$ cat config.mk
export PLATFORM = asap7
export DESIGN_NAME = mem_load_stage_flat
export DESIGN_NICKNAME = d
export VERILOG_FILES = /design/src/rtl/mem_load_stage_pkg.sv /design/src/rtl/mem_load_stage_if.sv /design/src/rtl/mem_load_stage_extract.sv /design/src/rtl/mem_load_stage.sv /design/src/flat_wrapper.sv
export SDC_FILE = /design/constraint.sdc
export NUM_CORES = 1
export LEC_CHECK = 0
export ABC_AREA = 1
export BUFFER_PORTS_ARGS = -buffer_cell BUFx3_ASAP7_75t_R
export CORE_ASPECT_RATIO = 1.2
export CORE_MARGIN = 1
export CORE_UTILIZATION = 40
export CORNER = TC
export DETAILED_ROUTE_END_ITERATION = 10
export SYNTH_ARGS = -nofsm -noshare
export SYNTH_HDL_FRONTEND = slang
export SYNTH_SLANG_ARGS = --single-unit
$ cat constraint.sdc
# times in ps, capacitances in fF
create_clock -name clk -period 800 [get_ports clk]
set_input_delay 40 -clock clk [delete_from_list [all_inputs] [get_ports clk]]
set_output_delay 40 -clock clk [all_outputs]
set_load 1 [all_outputs]
$ cat src/rtl/mem_load_stage_pkg.sv
// Shared types and constants for the memory-load stage and its helpers.
package common_pkg;

    typedef enum logic [1:0] {
        SIZE_BYTE = 2'b00,
        SIZE_HALF = 2'b01,
        SIZE_WORD = 2'b10
    } mem_size_t;

    typedef enum logic {
        MS_IDLE = 1'b0,
        MS_WAIT = 1'b1
    } mem_state_t;

    localparam logic [4:0] ZERO_REG = 5'd0;

    // Reserved size encoding 2'b11 behaves as a word access.
    function automatic logic is_misaligned(input logic [1:0] addr_lo, input logic [1:0] size);
        logic r;
        case (size)
            2'b00:   r = 1'b0;
            2'b01:   r = addr_lo[0];
            default: r = (addr_lo != 2'b00);
        endcase
        return r;
    endfunction

endpackage

$ cat src/rtl/mem_load_stage_if.sv
// Execute-side inputs, data-memory read bus and writeback outputs of the load stage.
interface mem_load_stage_if #(
    parameter int ADDR_W = 32
);
    logic              ex_valid;
    logic [31:0]       ex_result;
    logic [4:0]        ex_reg_dest;
    logic              ex_write_en;
    logic              ex_mem_read;
    logic [1:0]        ex_mem_size;
    logic              ex_mem_signed;
    logic              flush;
    logic              mem_stall;
    logic              dmem_req;
    logic [ADDR_W-1:0] dmem_addr;
    logic              dmem_ack;
    logic [31:0]       dmem_rdata;
    logic [31:0]       wb_result;
    logic [4:0]        wb_reg_dest;
    logic              wb_write_en;
    logic              addr_error;

    modport master (
        output ex_valid, ex_result, ex_reg_dest, ex_write_en, ex_mem_read,
               ex_mem_size, ex_mem_signed, flush, dmem_ack, dmem_rdata,
        input  mem_stall, dmem_req, dmem_addr, wb_result, wb_reg_dest,
               wb_write_en, addr_error
    );

    modport slave (
        input  ex_valid, ex_result, ex_reg_dest, ex_write_en, ex_mem_read,
               ex_mem_size, ex_mem_signed, flush, dmem_ack, dmem_rdata,
        output mem_stall, dmem_req, dmem_addr, wb_result, wb_reg_dest,
               wb_write_en, addr_error
    );

endinterface

$ cat src/rtl/mem_load_stage_extract.sv
// load_extract: picks the addressed byte/half/word from a little-endian read word and extends it.
module load_extract
    import common_pkg::*;
(
    input  logic [31:0] i_rdata,
    input  logic [1:0]  i_addr_lo,
    input  mem_size_t   i_size,
    input  logic        i_signed,
    output logic [31:0] o_data
);

    logic [7:0]  w_byte;
    logic [15:0] w_half;

    always_comb begin
        w_byte = i_rdata[7:0];
        case (i_addr_lo)
            2'b00:   w_byte = i_rdata[7:0];
            2'b01:   w_byte = i_rdata[15:8];
            2'b10:   w_byte = i_rdata[23:16];
            default: w_byte = i_rdata[31:24];
        endcase
        w_half = i_addr_lo[1] ? i_rdata[31:16] : i_rdata[15:0];

        o_data = i_rdata;
        case (i_size)
            SIZE_BYTE: o_data = {{24{i_signed & w_byte[7]}}, w_byte};
            SIZE_HALF: o_data = {{16{i_signed & w_half[15]}}, w_half};
            default:   o_data = i_rdata;
        endcase
    end

endmodule

$ cat src/rtl/mem_load_stage.sv
// mem_load_stage: load-only memory stage feeding writeback, with a req/ack data-memory handshake.
// Optional misaligned-load trap enabled by defining LOAD_ALIGN_CHECK_EN.
module mem_load_stage
    import common_pkg::*;
#(
    parameter int ADDR_W = 32,
    parameter int DATA_W = 32
) (
    input logic             clk,
    input logic             rst,
    mem_load_stage_if.slave bus
);

    mem_state_t        r_state;
    mem_state_t        w_next_state;

    logic [ADDR_W-1:0] r_addr;
    mem_size_t         r_size;
    logic              r_signed;
    logic [4:0]        r_dest;
    logic              r_we;
    logic              r_killed;

    logic [DATA_W-1:0] r_wb_result;
    logic [4:0]        r_wb_dest;
    logic              r_wb_we;
    logic              r_addr_error;

    mem_size_t         w_ex_size;
    logic              w_ex_load;
    logic              w_misaligned;
    logic              w_load_start;
    logic              w_dmem_req;
    logic              w_mem_stall;
    logic [ADDR_W-1:0] w_dmem_addr;
    logic [1:0]        w_sel_addr_lo;
    mem_size_t         w_sel_size;
    logic              w_sel_signed;
    logic [31:0]       w_load_data;

    assign w_ex_size = mem_size_t'(bus.ex_mem_size);
    assign w_ex_load = bus.ex_valid & bus.ex_mem_read;

`ifdef LOAD_ALIGN_CHECK_EN
    assign w_misaligned = w_ex_load & is_misaligned(bus.ex_result[1:0], bus.ex_mem_size);
`else
    assign w_misaligned = 1'b0;
`endif

    // A flushed or trapping load never reaches the memory bus.
    assign w_load_start = w_ex_load & ~bus.flush & ~w_misaligned;

    always_ff @(posedge clk or posedge rst) begin
        if (rst) begin
            r_state <= MS_IDLE;
        end else begin
            r_state <= w_next_state;
        end
    end

    always_comb begin
        w_next_state = r_state;
        case (r_state)
            MS_IDLE: if (w_load_start && !bus.dmem_ack) w_next_state = MS_WAIT;
            MS_WAIT: if (bus.dmem_ack)                  w_next_state = MS_IDLE;
            default: w_next_state = MS_IDLE;
        endcase
    end

    always_comb begin
        w_dmem_req  = 1'b0;
        w_mem_stall = 1'b0;
        w_dmem_addr = '0;
        if (!rst) begin
            case (r_state)
                MS_IDLE: begin
                    w_dmem_req  = w_load_start;
                    w_mem_stall = w_load_start & ~bus.dmem_ack;
                    w_dmem_addr = {bus.ex_result[ADDR_W-1:2], 2'b00};
                end
                MS_WAIT: begin
                    w_dmem_req  = 1'b1;
                    w_mem_stall = ~bus.dmem_ack;
                    w_dmem_addr = {r_addr[ADDR_W-1:2], 2'b00};
                end
                default: ;
            endcase
        end
    end

    // Same-cycle acks extract with the live execute fields, late acks with the latched ones.
    assign w_sel_addr_lo = (r_state == MS_WAIT) ? r_addr[1:0] : bus.ex_result[1:0];
    assign w_sel_size    = (r_state == MS_WAIT) ? r_size      : w_ex_size;
    assign w_sel_signed  = (r_state == MS_WAIT) ? r_signed    : bus.ex_mem_signed;

    load_extract u_extract (
        .i_rdata   (bus.dmem_rdata),
        .i_addr_lo (w_sel_addr_lo),
        .i_size    (w_sel_size),
        .i_signed  (w_sel_signed),
        .o_data    (w_load_data)
    );

    always_ff @(posedge clk or posedge rst) begin
        if (rst) begin
            r_addr       <= '0;
            r_size       <= SIZE_BYTE;
            r_signed     <= 1'b0;
            r_dest       <= '0;
            r_we         <= 1'b0;
            r_killed     <= 1'b0;
            r_wb_result  <= '0;
            r_wb_dest    <= '0;
            r_wb_we      <= 1'b0;
            r_addr_error <= 1'b0;
        end else begin
            r_addr_error <= 1'b0;
            r_wb_we      <= 1'b0;
            if (r_state == MS_IDLE) begin
                if (bus.ex_valid && !bus.flush) begin
                    if (w_misaligned) begin
                        r_wb_result  <= bus.ex_result;
                        r_wb_dest    <= bus.ex_reg_dest;
                        r_addr_error <= 1'b1;
                    end else if (!bus.ex_mem_read) begin
                        r_wb_result <= bus.ex_result;
                        r_wb_dest   <= bus.ex_reg_dest;
                        r_wb_we     <= bus.ex_write_en & (bus.ex_reg_dest != ZERO_REG);
                    end else if (bus.dmem_ack) begin
                        r_wb_result <= w_load_data;
                        r_wb_dest   <= bus.ex_reg_dest;
                        r_wb_we     <= bus.ex_write_en & (bus.ex_reg_dest != ZERO_REG);
                    end else begin
                        r_addr   <= bus.ex_result[ADDR_W-1:0];
                        r_size   <= w_ex_size;
                        r_signed <= bus.ex_mem_signed;
                        r_dest   <= bus.ex_reg_dest;
                        r_we     <= bus.ex_write_en;
                        r_killed <= 1'b0;
                    end
                end
            end else begin
                // The bus transaction always completes; a kill only drops its data.
                if (bus.dmem_ack) begin
                    if (!r_killed && !bus.flush) begin
                        r_wb_result <= w_load_data;
                        r_wb_dest   <= r_dest;
                        r_wb_we     <= r_we & (r_dest != ZERO_REG);
                    end
                    r_killed <= 1'b0;
                end else if (bus.flush) begin
                    r_killed <= 1'b1;
                end
            end
        end
    end

    assign bus.dmem_req    = w_dmem_req;
    assign bus.mem_stall   = w_mem_stall;
    assign bus.dmem_addr   = w_dmem_addr;
    assign bus.wb_result   = r_wb_result;
    assign bus.wb_reg_dest = r_wb_dest;
    assign bus.wb_write_en = r_wb_we;
    assign bus.addr_error  = r_addr_error;

endmodule

$ cat src/flat_wrapper.sv
// flat-port wrapper written by rule: the top's interface ports become plain ports
module mem_load_stage_flat import common_pkg::*;
#(
    parameter int ADDR_W = 32,
    parameter int DATA_W = 32
)
  (clk, rst, bus_ex_valid, bus_ex_result, bus_ex_reg_dest, bus_ex_write_en, bus_ex_mem_read, bus_ex_mem_size, bus_ex_mem_signed, bus_flush, bus_dmem_ack, bus_dmem_rdata, bus_mem_stall, bus_dmem_req, bus_dmem_addr, bus_wb_result, bus_wb_reg_dest, bus_wb_write_en, bus_addr_error);
  mem_load_stage_if #(.ADDR_W(ADDR_W)) bus_i ();
  input logic clk;
  input logic rst;
  input wire logic [$bits(bus_i.ex_valid)-1:0] bus_ex_valid;
  input wire logic [$bits(bus_i.ex_result)-1:0] bus_ex_result;
  input wire logic [$bits(bus_i.ex_reg_dest)-1:0] bus_ex_reg_dest;
  input wire logic [$bits(bus_i.ex_write_en)-1:0] bus_ex_write_en;
  input wire logic [$bits(bus_i.ex_mem_read)-1:0] bus_ex_mem_read;
  input wire logic [$bits(bus_i.ex_mem_size)-1:0] bus_ex_mem_size;
  input wire logic [$bits(bus_i.ex_mem_signed)-1:0] bus_ex_mem_signed;
  input wire logic [$bits(bus_i.flush)-1:0] bus_flush;
  input wire logic [$bits(bus_i.dmem_ack)-1:0] bus_dmem_ack;
  input wire logic [$bits(bus_i.dmem_rdata)-1:0] bus_dmem_rdata;
  output wire logic [$bits(bus_i.mem_stall)-1:0] bus_mem_stall;
  output wire logic [$bits(bus_i.dmem_req)-1:0] bus_dmem_req;
  output wire logic [$bits(bus_i.dmem_addr)-1:0] bus_dmem_addr;
  output wire logic [$bits(bus_i.wb_result)-1:0] bus_wb_result;
  output wire logic [$bits(bus_i.wb_reg_dest)-1:0] bus_wb_reg_dest;
  output wire logic [$bits(bus_i.wb_write_en)-1:0] bus_wb_write_en;
  output wire logic [$bits(bus_i.addr_error)-1:0] bus_addr_error;
  assign bus_i.ex_valid = bus_ex_valid;
  assign bus_i.ex_result = bus_ex_result;
  assign bus_i.ex_reg_dest = bus_ex_reg_dest;
  assign bus_i.ex_write_en = bus_ex_write_en;
  assign bus_i.ex_mem_read = bus_ex_mem_read;
  assign bus_i.ex_mem_size = bus_ex_mem_size;
  assign bus_i.ex_mem_signed = bus_ex_mem_signed;
  assign bus_i.flush = bus_flush;
  assign bus_i.dmem_ack = bus_dmem_ack;
  assign bus_i.dmem_rdata = bus_dmem_rdata;
  assign bus_mem_stall = bus_i.mem_stall;
  assign bus_dmem_req = bus_i.dmem_req;
  assign bus_dmem_addr = bus_i.dmem_addr;
  assign bus_wb_result = bus_i.wb_result;
  assign bus_wb_reg_dest = bus_i.wb_reg_dest;
  assign bus_wb_write_en = bus_i.wb_write_en;
  assign bus_addr_error = bus_i.addr_error;
  mem_load_stage #(.ADDR_W(ADDR_W), .DATA_W(DATA_W)) u_core (.clk(clk), .rst(rst), .bus(bus_i));
endmodule
# Yosys cells after proc, flatten, opt, wreduce, memory -nomap -nowiden
# Index checks and enable logic that the tools add are counted.
dict set report totals {
  word_cells 82
  regBits 81
  in_bits 79
  output_inout_bits 73
}
dict set report classes {
  n_reduce_logical 15
  n_eq_ne 8
  n_mux 39
  n_bitwise 10
}
# op count
set ops {}
lappend ops {{32-bit 2-to-1 mux} 7}
lappend ops {{32-bit case mux with 2 select lines} 2}
lappend ops {{5-bit 2-to-1 mux} 6}
lappend ops {{8-bit case mux with 3 select lines} 1}
lappend ops {{1-bit 2-to-1 mux} 17}
lappend ops {{16-bit 2-to-1 mux} 1}
lappend ops {{4-bit AND reduction} 3}
lappend ops {{5-bit nonzero test} 2}
lappend ops {{1-bit bitwise AND} 7}
lappend ops {{3-bit != test, second input constant} 2}
lappend ops {{1-bit case mux with 2 select lines} 3}
lappend ops {{2-bit by 1-bit == test with 1-bit output, second input constant} 2}
lappend ops {{2-bit zero test} 2}
lappend ops {{2-bit 2-to-1 mux} 2}
lappend ops {{2-bit != test, second input constant} 2}
lappend ops {{2-bit nonzero test} 2}
lappend ops {{1-bit logical AND} 3}
lappend ops {{1-bit zero test} 3}
lappend ops {{1-bit NOT} 3}
lappend ops {{2-bit == test, second input constant} 1}
lappend ops {{2-bit by 1-bit != test with 1-bit output, second input constant} 1}

# Depth between registers and ports, before layout
# Gate-level depths: netlist of run 1.
dict set report logic_depth {
  depth_word 9
  depth_mapped 11
  ltp_nobuf 8
}

# By module
# A second synthesis of run 1 with hierarchy kept.
dict set report unflattened {
  cells_unflattened 770
  area_unflattened_um2 98.065
}
# mod area_per_inst_um2 cells_per_inst seq_area_each_um2 n_inst
set modules_own_cells {}
lappend modules_own_cells {mem_load_stage 82.071 615 30.705 1}
lappend modules_own_cells {load_extract 15.994 155 0.000 1}

# Worst setup path before layout of run 1
# Ideal clock, no wire load.
dict set report synth_timing {
  kind {in2out}
  start {input rst}
  end {output bus_dmem_addr[10]}
  t_arrival_ps 276.9
  setup_slack_ps 483.1
  path_buffers 1
  required_ps 760.0
  stages 4
  cell_sequence {INVx1 -> BUFx2 -> OA21x2 -> OA21x2}
}
dict set report synth_via {
  elab_chain_cells 1
}
# item line_no
set synth_lines {}
lappend synth_lines {{start: declaration} flat_wrapper.sv:10} ;# input logic rst;
lappend synth_lines {{32-bit 2-to-1 mux} mem_load_stage.sv:74} ;# if (!rst) begin
lappend synth_lines {{end: declaration} flat_wrapper.sv:23} ;# output wire logic [$bits(bus_i.dmem_addr)-1:0] bus_dmem_addr;
# Every way passes these cells.

# Final worst setup path of run 1
dict set report layout_timing {
  start {register u_core.r_state}
  end {register u_core.r_wb_result[26] (netlist: u_core.bus.wb_result[26])}
}
dict set report layout_via {
  elab_chain_cells 9
  word_cells_on_any_way 23
  classes_between {eq/ne (5); mux (12); bitwise (2); reduce/logical (4)}
}
# item line_no
set layout_lines {}
lappend layout_lines {{start: declaration} mem_load_stage.sv:14} ;# mem_state_t r_state;
lappend layout_lines {{start signal: assignment} mem_load_stage.sv:57} ;# r_state <= w_next_state;
lappend layout_lines {{2-bit 2-to-1 mux} mem_load_stage.sv:92} ;# assign w_sel_addr_lo = (r_state == MS_WAIT) ? r_addr[1:0] : bus.ex_result[1:0];
lappend layout_lines {{2-bit == test, or another cell as far along} mem_load_stage_extract.sv:17} ;# case (i_addr_lo)
lappend layout_lines {{8-bit case mux with 3 select lines} mem_load_stage_extract.sv:17}
lappend layout_lines {{1-bit bitwise AND} mem_load_stage_extract.sv:27} ;# SIZE_BYTE: o_data = {{24{i_signed & w_byte[7]}}, w_byte};
lappend layout_lines {{32-bit case mux with 2 select lines} mem_load_stage_extract.sv:26} ;# case (i_size)
lappend layout_lines {{32-bit 2-to-1 mux} mem_load_stage.sv:129} ;# end else if (bus.dmem_ack) begin
lappend layout_lines {{32-bit 2-to-1 mux} mem_load_stage.sv:125} ;# end else if (!bus.ex_mem_read) begin
lappend layout_lines {{32-bit 2-to-1 mux} mem_load_stage.sv:120} ;# if (bus.ex_valid && !bus.flush) begin
lappend layout_lines {{32-bit 2-to-1 mux} mem_load_stage.sv:119} ;# if (r_state == MS_IDLE) begin
lappend layout_lines {{end signal: assignment} mem_load_stage.sv:122} ;# r_wb_result <= bus.ex_result;
lappend layout_lines {{end signal: assignment} mem_load_stage.sv:126} ;# r_wb_result <= bus.ex_result;
lappend layout_lines {{end signal: assignment} mem_load_stage.sv:130} ;# r_wb_result <= w_load_data;
lappend layout_lines {{end: declaration} mem_load_stage.sv:24} ;# logic [DATA_W-1:0] r_wb_result;
# Parallel ways exist; a longest one is shown, timed or not. The select of a mux whose other input is x is not followed.
# A chain may end at the register's enable or synchronous reset.

==> metrics.log, run 1 <==
[metrics] hold_sp: bus_ex_write_en
[metrics] clock tree from TritonCTS: built
[metrics] type of destination of the critical path: flip-flop
[metrics] Sequential cell area: 30.7 um2
[metrics] R2R setup slack: 197 ps
[metrics] die area: 268 um2
[metrics] result of the run: finished clean
[metrics] slowest stage cell, crit path: NOR2x2_ASAP7_75t_R
[metrics] cell depth of the worst flop-to-flop path: 8
[metrics] maximum root-to-sink buffer count: 2
[metrics] # fillers: 1,171
[metrics] hold-critical path endpoint: u_core.r_we
[metrics] HPWL Detailed: 1600 um
[metrics] starting density of the core: 40.4%
[metrics] horizontal die dimension: 15.1 um
[metrics] worst hold path class: input pin to flip-flop
[metrics] wire length of the first global-routing pass: 3250 um
[metrics] hold violation count in the final report: 0
[metrics] transition time of the tightest slew-check pin: 238 ps
[metrics] number of global-route vias before repair: 6,161
[metrics] final clock period utilization by the worst path: 75.4%
[metrics] CP startpoint kind: flip-flop
[metrics] r2r startpoint: u_core.r_state
[metrics] number of vias after detailed routing: 6,589
[metrics] floorplan core area: 205 um2
[metrics] Max-slew headroom: 25.7%
[metrics] buffering stage count on the worst path with inverters included: 3
[metrics] share of post-route cells with drive strength above 1: 30.9%
[metrics] Antenna Cells: 0
[metrics] largest net degree at the start of global routing: 83
[metrics] post-synthesis cell type count: 28
[metrics] Hold Path Stages: 4
[metrics] max-slew violations: 0
[metrics] count of warnings emitted by yosys: 1
[metrics] wire length reported by the detailed router: 2080 um
[metrics] post-synthesis instance area: 82.6 um2
[metrics] end of the worst register-to-register path: u_core.bus.wb_result[26]
[metrics] buffer type at the clock tree root: BUFx4_ASAP7_75t_R
[metrics] row cnt: 58
[metrics] worst-case vdd ir drop: 0.00117 V
[metrics] synthesized area per cell: 0.121 um2
[metrics] stages on the worst setup path: 8
[metrics] TritonCTS buffer count: 9
[metrics] Initial DRT Pass Iterations: 4
[metrics] placement-stage cell area: 99.2 um2
[metrics] count of nets after finishing: 971
[metrics] non-filler instance count after layout: 1,013
[metrics] final hold slack: 6.88 ps
[metrics] total power: 373 uW
[metrics] Vert. Die Dim: 17.7 um
[metrics] max-cap violations: 0
[metrics] number of buffers inserted to repair setup after CTS: 0
[metrics] Crit path arrival time: 650 ps
[metrics] WS Path Type: flip-flop to flip-flop
[metrics] data required time of the worst path: 847 ps
[metrics] combined area of the multi-input logic cells: 42.5 um2
[metrics] total instance count after detailed placement: 986
[metrics] Worst Clk Skew: 4.14 ps
[metrics] ordered list of cells on the worst path: INVx3 -> NOR2x2 -> INVx2 -> AND3x1 -> NOR2x2 -> INVx3 -> NAND2x1 -> OAI21x1
[metrics] critical path's top delay family: simple AND/OR/NAND/NOR gates
[metrics] layout overhead on the synthesized area: 23.2%
[metrics] post-detailed-route wirelength per cell: 2.06 um
[metrics] power density relative to cell area: 3660 nW/um2
[metrics] register clock-pin slew on the reported worst setup and hold paths: 26 ps
[metrics] RSZ-0062 raised after global routing: false
[metrics] reported leakage power: 0.0699 uW
[metrics] total non-filler cell area in the finished layout: 102 um2
[metrics] post-layout minimum cycle time: 603 ps
[metrics] post-synthesis sequential area ratio: 37.2%
[metrics] largest driver fanout on the critical path: 53
[metrics] number of failing setup endpoints in the final timing report: 0
[metrics] Congestion Overflow GR: 0
[metrics] number of clock sinks: 81
[metrics] post-route setup TNS: 0 ps
[metrics] latest clock arrival within the worst-skew pair: 66 ps
[metrics] maximum frequency from static timing analysis: 1.66 GHz
[metrics] Cells after Synth: 681
[metrics] number of DRC markers after the initial detailed-route iteration: 172
[metrics] register bit count reported by yosys: 81
[metrics] Ports: 152
[metrics] number of buffers inserted by port buffering: 148
[metrics] CTS H-tree lvls: 3
[metrics] total track usage: 9.55%
[metrics] Via density: 6.50
[metrics] antenna-violating nets left: 0
[metrics] count of unresolved DRC violations after routing: 0
[metrics] delay of the slowest cell on the worst path: 97 ps
[metrics] Final GP Congestion: 0.592
==> cell usage in the layout, fill, tap and decap left out, drive strengths merged <==
master	n
BUF	174
OAI21	58
DFFASRHQN	81
TIEHI	81
AND4	1
NOR2	72
OR3	2
NOR3	3
OR4	3
TIELO	3
AOI21	38
NAND2	61
AND3	6
AO21	95
AND2	4
NAND3	4
OA21	79
AO32	1
AND5	1
INV	130
==> layout make-up <==
class,instances,area share [%]
multi-input combinational,428,41.8
sequential,81,30.2
timing repair buffer,163,13.9
inverter,125,5.50
tie,84,3.61
tap,116,3.32
clock buffer,11,1.28
clock inverter,5,0.444
==> Yosys cell counts <==
library cell | instances | share of area (%)
BUFx3_ASAP7_75t_R | 5 | 0.53
AND2x2_ASAP7_75t_R | 4 | 0.42
AOI21x1_ASAP7_75t_R | 38 | 5.4
BUFx6f_ASAP7_75t_R | 3 | 0.53
NAND2x2_ASAP7_75t_R | 2 | 0.35
INVx1_ASAP7_75t_R | 120 | 6.4
AO32x1_ASAP7_75t_R | 1 | 0.14
BUFx2_ASAP7_75t_R | 36 | 3.2
AND5x1_ASAP7_75t_R | 1 | 0.14
OR3x1_ASAP7_75t_R | 2 | 0.21
INVx3_ASAP7_75t_R | 2 | 0.18
TIEHIx1_ASAP7_75t_R | 1 | 0.053
AO21x1_ASAP7_75t_R | 94 | 10
OR4x1_ASAP7_75t_R | 3 | 0.37
TIELOx1_ASAP7_75t_R | 1 | 0.053
OAI21x1_ASAP7_75t_R | 58 | 8.2
BUFx12f_ASAP7_75t_R | 1 | 0.32
AND4x1_ASAP7_75t_R | 1 | 0.12
NOR2x1_ASAP7_75t_R | 66 | 7.0
AO21x2_ASAP7_75t_R | 1 | 0.12
DFFASRHQNx1_ASAP7_75t_R | 81 | 37
INVx2_ASAP7_75t_R | 3 | 0.21
NOR3x1_ASAP7_75t_R | 3 | 0.58
NOR2x2_ASAP7_75t_R | 6 | 1.1
OA21x2_ASAP7_75t_R | 79 | 9.8
NAND2x1_ASAP7_75t_R | 59 | 6.2
NAND3x1_ASAP7_75t_R | 4 | 0.78
AND3x1_ASAP7_75t_R | 6 | 0.64
==> through the flow <==
step | utilization, % | setup WS (ps)
floorplan | - | 483
global placement | 48.5 | 230
detailed placement | 48.5 | 220
CTS | 49.7 | 219
global route | 49.7 | 174
finish | 49.7 | 197
==> where the power goes <==
| part | switching [uW] | total, uW | internal (uW) |
|---|---|---|---|
| registers | 10.7 | 143 | 133 |
| clock network | 45.2 | 78.0 | 32.8 |
| logic | 81.7 | 151 | 69.6 |
| total | 138 | 373 | 235 |
==> flip-flops by register name, summed over array words and instances (netlist names) <==
| signal | count |
|---|---|
| u_core.bus.wb_write_en | 1 |
| u_core.r_dest | 5 |
| u_core.r_addr | 32 |
| u_core.bus.wb_reg_dest | 5 |
| u_core.r_size | 2 |
| u_core.r_we | 1 |
| u_core.r_killed | 1 |
| u_core.r_state | 1 |
| u_core.r_signed | 1 |
| u_core.bus.wb_result | 32 |
==> kinds of logic (layout without fill, tap and decap cells) <==
kind of cell | after synthesis | count (layout) | share of synthesized area [%]
compound gates | 271 | 271 | 33.5
simple gates | 157 | 157 | 17.9
buf+inv | 170 | 304 | 11.3
other cells | 2 | 84 | 0.106
flops | 81 | 81 | 37.2
==> per-layer routing <==
metal  part of all wire [%]  wire length, um  global-route usage [%]  vias to the layer above
M4                      7.7              160                    2.73                      105
M7                        0                0                       0                        -
M3                       53             1100                    20.4                      360
M5                      5.0              105                    3.91                        0
M1                        -                -                       -                     2511
M2                       34              718                    19.5                     3613
M6                        0                0                       0                        0
==> worst min-delay path: stages <==
cell and delay (ps):
BUFx2_ASAP7_75t_R 15, BUFx3_ASAP7_75t_R 16, INVx1_ASAP7_75t_R 10, OAI21x1_ASAP7_75t_R 9
==> worst max-delay path by stage <==
| stage | from | endpoint | slack, ps |
|---|---|---|---|
| 6_report | u_core.r_state | u_core.bus.wb_result[26] | 197 |
| 5_1_grt | u_core.r_state | u_core.bus.wb_result[26] | 174 |
| 4_1_cts | u_core.r_state | u_core.bus.wb_result[31] | 219 |
| 3_5_place_dp | u_core.r_state | u_core.bus.wb_result[31] | 220 |
| 3_3_place_gp | u_core.r_state | u_core.bus.wb_result[11] | 230 |
| 2_1_floorplan | rst | bus_dmem_addr[10] | 483 |
==> timing repair <==
| item | 4_1_cts | 5_1_grt |
|---|---|---|
| endpoints found under the setup margin | 0 | 0 |
| hold buffers | 11 | 0 |
| hold endpoints to repair | 12 | 0 |
| resized for setup | 0 | 0 |
(Power assumes the default switching activity.)
==> inputs of run 2 (changes only) <==
PLACE_DENSITY = 0.66   (was not set)
clock period = 545 ps   (was 800 ps; I/O delays follow)
==> metrics.log, run 2 (synthesis results as in run 1) <==
[metrics] share of post-route cells with drive strength above 1: 33.8% (+2.9 points)
[metrics] number of buffers inserted by port buffering: 148 (unchanged)
[metrics] total instance count after detailed placement: 992 (+0.61%)
[metrics] WS Path Type: flip-flop to flip-flop
[metrics] floorplan core area: 205 um2 (unchanged)
[metrics] antenna-violating nets left: 0 (unchanged)
[metrics] wire length reported by the detailed router: 2020 um (-3.2%)
[metrics] worst-case setup margin in the final layout: 91.2 ps (-105 ps)
[metrics] data required time of the worst path: 593 ps (-254 ps)
[metrics] number of clock sinks: 81 (unchanged)
[metrics] worst hold path class: input pin to flip-flop
[metrics] maximum root-to-sink buffer count: 2 (unchanged)
[metrics] worst-case vdd ir drop: 0.00140 V (+20%)
[metrics] power density relative to cell area: 5300 nW/um2 (+45%)
[metrics] TritonCTS buffer count: 9 (unchanged)
[metrics] CP startpoint kind: flip-flop
[metrics] largest driver fanout on the critical path: 53 (unchanged)
[metrics] number of DRC markers after the initial detailed-route iteration: 112 (-35%)
[metrics] number of failing setup endpoints in the final timing report: 0 (unchanged)
[metrics] layout overhead on the synthesized area: 27.1%
[metrics] horizontal die dimension: 15.1 um (unchanged)
[metrics] result of the run: finished clean
[metrics] largest net degree at the start of global routing: 74 (-11%)
[metrics] CTS H-tree lvls: 3 (unchanged)
[metrics] highest-count cells in the layout ignoring fill and taps: BUFx3_ASAP7_75t_R, INVx1_ASAP7_75t_R, AO21x1_ASAP7_75t_R, DFFASRHQNx1_ASAP7_75t_R, TIEHIx1_ASAP7_75t_R
[metrics] Initial DRT Pass Iterations: 4 (unchanged)
[metrics] RSZ-0062 raised after global routing: false
[metrics] maximum frequency from static timing analysis: 2.20 GHz (+33%)
[metrics] post-detailed-route wirelength per cell: 1.92 um (-6.8%)
[metrics] row cnt: 58 (unchanged)
[metrics] latest clock arrival within the worst-skew pair: 64 ps (about the same)
[metrics] number of global-route vias before repair: 6,064 (-1.6%)
[metrics] starting density of the core: 40.4% (unchanged)
[metrics] die area: 268 um2 (unchanged)
[metrics] Max-slew headroom: 31.3% (+5.6 points)
[metrics] register clock-pin slew on the reported worst setup and hold paths: 26 ps (about the same)
[metrics] final clock period utilization by the worst path: 83.3% (+7.8 points)
[metrics] max-cap violations: 0 (unchanged)
[metrics] hold violation count in the final report: 0 (unchanged)
[metrics] reported leakage power: 0.0736 uW (+5.2%)
[metrics] Crit path arrival time: 502 ps (-148 ps)
[metrics] type of destination of the critical path: flip-flop
[metrics] wire length of the first global-routing pass: 3140 um (-3.4%)
[metrics] max-slew violations: 0 (unchanged)
[metrics] placement-stage cell area: 99.9 um2 (+0.71%)
[metrics] Congestion Overflow GR: 0 (unchanged)
[metrics] Via density: 6.33 (-2.7%)
[metrics] count of unresolved DRC violations after routing: 0 (unchanged)
[metrics] Vert. Die Dim: 17.7 um (unchanged)
[metrics] HPWL Detailed: 1580 um (-1.6%)
[metrics] post-layout minimum cycle time: 454 ps (-150 ps)
[metrics] most common cell after layout, fill and taps aside: BUFx3_ASAP7_75t_R
[metrics] buffer type at the clock tree root: BUFx4_ASAP7_75t_R
[metrics] Final GP Congestion: 0.566 (-4.4%)
[metrics] total track usage: 9.22% (-0.33 points)
[metrics] share of the core filled with cells: 51.3% (+1.6 points)
[metrics] non-filler instance count after layout: 1,052 (+3.8%)
[metrics] number of vias after detailed routing: 6,658 (+1.0%)
[metrics] Antenna Cells: 0 (unchanged)
[metrics] clock tree from TritonCTS: built
[metrics] transition time of the tightest slew-check pin: 220 ps (-18.0 ps)
[metrics] Worst Clk Skew: 3.76 ps (-0.384 ps)
[metrics] count of nets after finishing: 1,011 (+4.1%)
[metrics] total non-filler cell area in the finished layout: 105 um2 (+3.2%)
[metrics] Ports: 152 (unchanged)
[metrics] post-route setup TNS: 0 ps (unchanged)
[metrics] worst slack, placed: 108 ps (-112 ps)
==> run 2: metrics by stage <==
stage	hold WS, ps	power, uW
global placement	50.8	435
global route	0.0504	577
finish	2.09	556
floorplan	33.6	370
CTS	0.0654	557
detailed placement	51.0	436
==> run 2: critical path, stage by stage, from the launching register on <==
cell,delay [ps]
DFFASRHQNx1_ASAP7_75t_R,86
BUFx3_ASAP7_75t_R,63
OA21x2_ASAP7_75t_R,42
INVx1_ASAP7_75t_R,13
NOR2x2_ASAP7_75t_R,49
INVx3_ASAP7_75t_R,82
AO21x1_ASAP7_75t_R,45
OAI21x1_ASAP7_75t_R,13
BUFx2_ASAP7_75t_R,20
==> run 2: where the power goes <==
| group | leakage [uW] | internal, uW | total [uW] | switching [uW] |
|---|---|---|---|---|
| combinational | 0.0573 | 107 | 228 | 121 |
| sequential | 0.0139 | 195 | 211 | 15.9 |
| clock | 0.00228 | 55.4 | 118 | 62.3 |
==> run 2: cell type report <==
class | instances | area, um2
fillers | 1184 | 99.7
clock inverters | 3 | 0.248
inverters | 125 | 5.60
multi-input cells | 428 | 42.5
well taps | 116 | 3.38
flip-flops and latches | 81 | 30.7
tie cells | 84 | 3.67
clock buffers | 12 | 1.53
repair buffers | 203 | 17.3
==> run 2: path summary, 6_finish.rpt <==
kind | startpoint | to | slack, ps | cells after the start
worst max-delay path | u_core.r_state | u_core.bus.wb_result[25] | 91 | 8
min in group asynchronous | rst | u_core.r_dest[1] | 10 | 3
worst min-delay path | bus_ex_result[24] | u_core.r_addr[24] | 2 | 4
worst min register to register | u_core.r_we | u_core.bus.wb_write_en | 55 | 1
worst max register to register | u_core.r_state | u_core.bus.wb_result[25] | 91 | 8
max in group asynchronous | rst | u_core.bus.wb_result[8] | 400 | 4
==> run 2: repair_timing <==
action	4_1_cts	5_1_grt
hold buffers	36	9
setup buffers	0	0
gates resized for setup	0	0
hold endpoints to repair	27	12
==> run 2: per-layer routing <==
layer	wire length, um	track usage [%]
M5	82	3.05
M2	704	19.2
M3	1080	20.0
M6	0	0
M4	151	2.51
M7	0	0
==> inputs of run 3 (changes only) <==
clock period = 390 ps   (was 545 ps; I/O delays follow)
==> metrics.log, run 3 (synthesis results as in run 1) <==
[metrics] Initial DRT Pass Iterations: 6 (+2)
[metrics] number of vias after detailed routing: 6,948 (+4.4%)
[metrics] worst-case vdd ir drop: 0.00191 V (+36%)
[metrics] transition time of the tightest slew-check pin: 218 ps (-1.97 ps)
[metrics] post-layout minimum cycle time: 375 ps (-78.3 ps)
[metrics] max-slew violations: 0 (unchanged)
[metrics] RSZ-0062 raised after global routing: false
[metrics] data required time of the worst path: 439 ps (-154 ps)
[metrics] Max-slew headroom: 31.9% (+0.62 points)
[metrics] highest-count cells in the layout ignoring fill and taps: BUFx3_ASAP7_75t_R, INVx1_ASAP7_75t_R, AO21x1_ASAP7_75t_R, BUFx2_ASAP7_75t_R
[metrics] P_sw: 288 uW (+45%)
[metrics] Worst Clk Skew: 4.44 ps (+0.690 ps)
[metrics] number of DRC markers after the initial detailed-route iteration: 162 (+45%)
[metrics] wire length reported by the detailed router: 2120 um (+5.2%)
[metrics] CP startpoint kind: flip-flop
[metrics] die area: 268 um2 (unchanged)
[metrics] maximum frequency from static timing analysis: 2.66 GHz (+21%)
[metrics] CTS H-tree lvls: 3 (unchanged)
[metrics] largest net degree at the start of global routing: 70 (-5.4%)
[metrics] placement-stage cell area: 101 um2 (+0.67%)
[metrics] layout overhead on the synthesized area: 32.0%
[metrics] number of buffers inserted by port buffering: 148 (unchanged)
[metrics] failing checks: negative hold slack
[metrics] combinational fraction of design power: 42.7% (+1.7 points)
[metrics] switching fraction of total power: 36.8% (+1.1 points)
[metrics] latest clock arrival within the worst-skew pair: 66 ps (+2 ps)
[metrics] final hold slack: -3.39 ps (-5.48 ps)
[metrics] cell with the most instances on the worst path: OAI21x1_ASAP7_75t_R
[metrics] type of destination of the critical path: flip-flop
[metrics] antenna-violating nets left: 0 (unchanged)
[metrics] post-route setup TNS: 0 ps (unchanged)
[metrics] delay of the slowest cell on the worst path: 82 ps (-4 ps)
[metrics] post-detailed-route wirelength per cell: 1.92 um (-0.11%)
[metrics] row cnt: 58 (unchanged)
[metrics] clock tree from TritonCTS: built
[metrics] buffering stage count on the worst path with inverters included: 4 (unchanged)
[metrics] most common cell after layout, fill and taps aside: BUFx3_ASAP7_75t_R
[metrics] TritonCTS buffer count: 9 (unchanged)
[metrics] count of nets after finishing: 1,066 (+5.4%)
[metrics] max-cap violations: 0 (unchanged)
[metrics] total instance count after detailed placement: 999 (+0.71%)
[metrics] buffer type at the clock tree root: BUFx4_ASAP7_75t_R
[metrics] number of failing setup endpoints in the final timing report: 0 (unchanged)
[metrics] Via density: 6.27 (-0.92%)
[metrics] Flop pwr share: 37.6% (-0.3 points)
[metrics] Final GP Congestion: 0.587 (+3.7%)
[metrics] maximum root-to-sink buffer count: 2 (unchanged)
[metrics] total track usage: 9.71% (+0.49 points)
[metrics] power density relative to cell area: 7160 nW/um2 (+35%)
[metrics] ordered list of cells on the worst path: BUFx10 -> NAND2x1 -> INVx1 -> NOR2x2 -> NAND2x2 -> AO21x2 -> OAI21x1 -> BUFx4f -> AOI21x1 -> OAI21x1 -> BUFx2
[metrics] critical path's top delay family: buffers and inverters
[metrics] number of global-route vias before repair: 6,666 (+9.9%)
[metrics] count of unresolved DRC violations after routing: 0 (unchanged)
[metrics] Congestion Overflow GR: 0 (unchanged)
[metrics] total non-filler cell area in the finished layout: 109 um2 (+3.9%)
[metrics] register clock-pin slew on the reported worst setup and hold paths: 26 ps (about the same)
[metrics] WS Path Type: flip-flop to flip-flop
[metrics] Antenna Cells: 0 (unchanged)
[metrics] internal power: 494 uW (+38%)
[metrics] largest driver fanout on the critical path: 21 (-60%)
[metrics] portion of total power attributed to the clock network: 19.7% (-1.5 points)
[metrics] hold violation count in the final report: 4 (+4)
[metrics] starting density of the core: 40.4% (unchanged)
[metrics] Vert. Die Dim: 17.7 um (unchanged)
[metrics] reported leakage power: 0.0781 uW (+6.2%)
[metrics] Crit path arrival time: 425 ps (-77 ps)
[metrics] wire length of the first global-routing pass: 3320 um (+6.0%)
[metrics] floorplan core area: 205 um2 (unchanged)
[metrics] horizontal die dimension: 15.1 um (unchanged)
[metrics] worst slack, placed: 24.8 ps (-83.1 ps)
[metrics] number of clock sinks: 81 (unchanged)
[metrics] HPWL Detailed: 1620 um (+2.4%)
[metrics] slowest stage cell, crit path: DFFASRHQNx1_ASAP7_75t_R
[metrics] final clock period utilization by the worst path: 96.3% (+13 points)
[metrics] non-filler instance count after layout: 1,108 (+5.3%)
[metrics] share of post-route cells with drive strength above 1: 37.5% (+3.7 points)
[metrics] Ports: 152 (unchanged)
[metrics] worst hold path class: input pin to asynchronous set/reset pin
[metrics] result of the run: finished with violations
[metrics] worst-case setup margin in the final layout: 14.6 ps (-76.7 ps)
## run 3: cell types whose count changed in the layout (fill, tap and decap cells not counted), sizes merged
cell and change:
BUF +54, INV +2
## run 3: power groups by stage
stage	Combinational (uW)	Clock, uW	Sequential, uW
finish	333	154	294
global route	351	165	297
CTS	334	157	294
detailed placement	311	0	300
global placement	310	0	300
floorplan	219	0	298
## run 3: cell type report
cell class	instances	area, um2
inverters	125	5.60
well taps	116	3.38
repair buffers	258	21.6
clock buffers	11	1.20
multi-input cells	428	42.5
tie cells	84	3.67
fillers	1186	95.5
clock inverters	5	0.467
flip-flops and latches	81	30.7
## run 3: worst paths after layout
kind                       slack [ps]        startpoint  cells past startpoint                  endpoint
max reg2reg                        15    u_core.r_state                     11  u_core.bus.wb_result[25]
min reg2reg                        69       u_core.r_we                      2    u_core.bus.wb_write_en
min                                -3               rst                      3            u_core.r_state
max                                15    u_core.r_state                     11  u_core.bus.wb_result[25]
max in group asynchronous         253               rst                      4  u_core.bus.wb_result[11]
min in group clk                    2  bus_ex_result[2]                      4          u_core.r_addr[2]
## run 3: metrics by stage
step,util (%),power [uW]
finish,53.3,782
global route,53.3,812
CTS,53.2,785
detailed placement,49.2,612
global placement,49.2,611
floorplan,-,517
## run 3: layer usage
layer / part of all wire, % / global-route usage [%] / routed length, um / vias up
M1: - / - / - / 2701
M2: 34 / 19.8 / 723 / 3755
M3: 53 / 21.3 / 1140 / 391
M4: 8.3 / 2.66 / 176 / 101
M5: 4.1 / 3.32 / 86 / 0
M6: 0 / 0 / 0 / 0
M7: 0 / 0 / 0 / -
## run 3: tightest hold or removal path, stage by stage
cell and delay [ps]:
BUFx2_ASAP7_75t_R 15, BUFx3_ASAP7_75t_R 18, INVx3_ASAP7_75t_R 50
## run 3: what timing repair did
action | 4_1_cts | 5_1_grt
setup buffers | 0 | 1
gates resized for setup | 0 | 1
endpoints found under the setup margin | 0 | 9
endpoints found under the hold margin | 112 | 1
hold buffers | 90 | 1
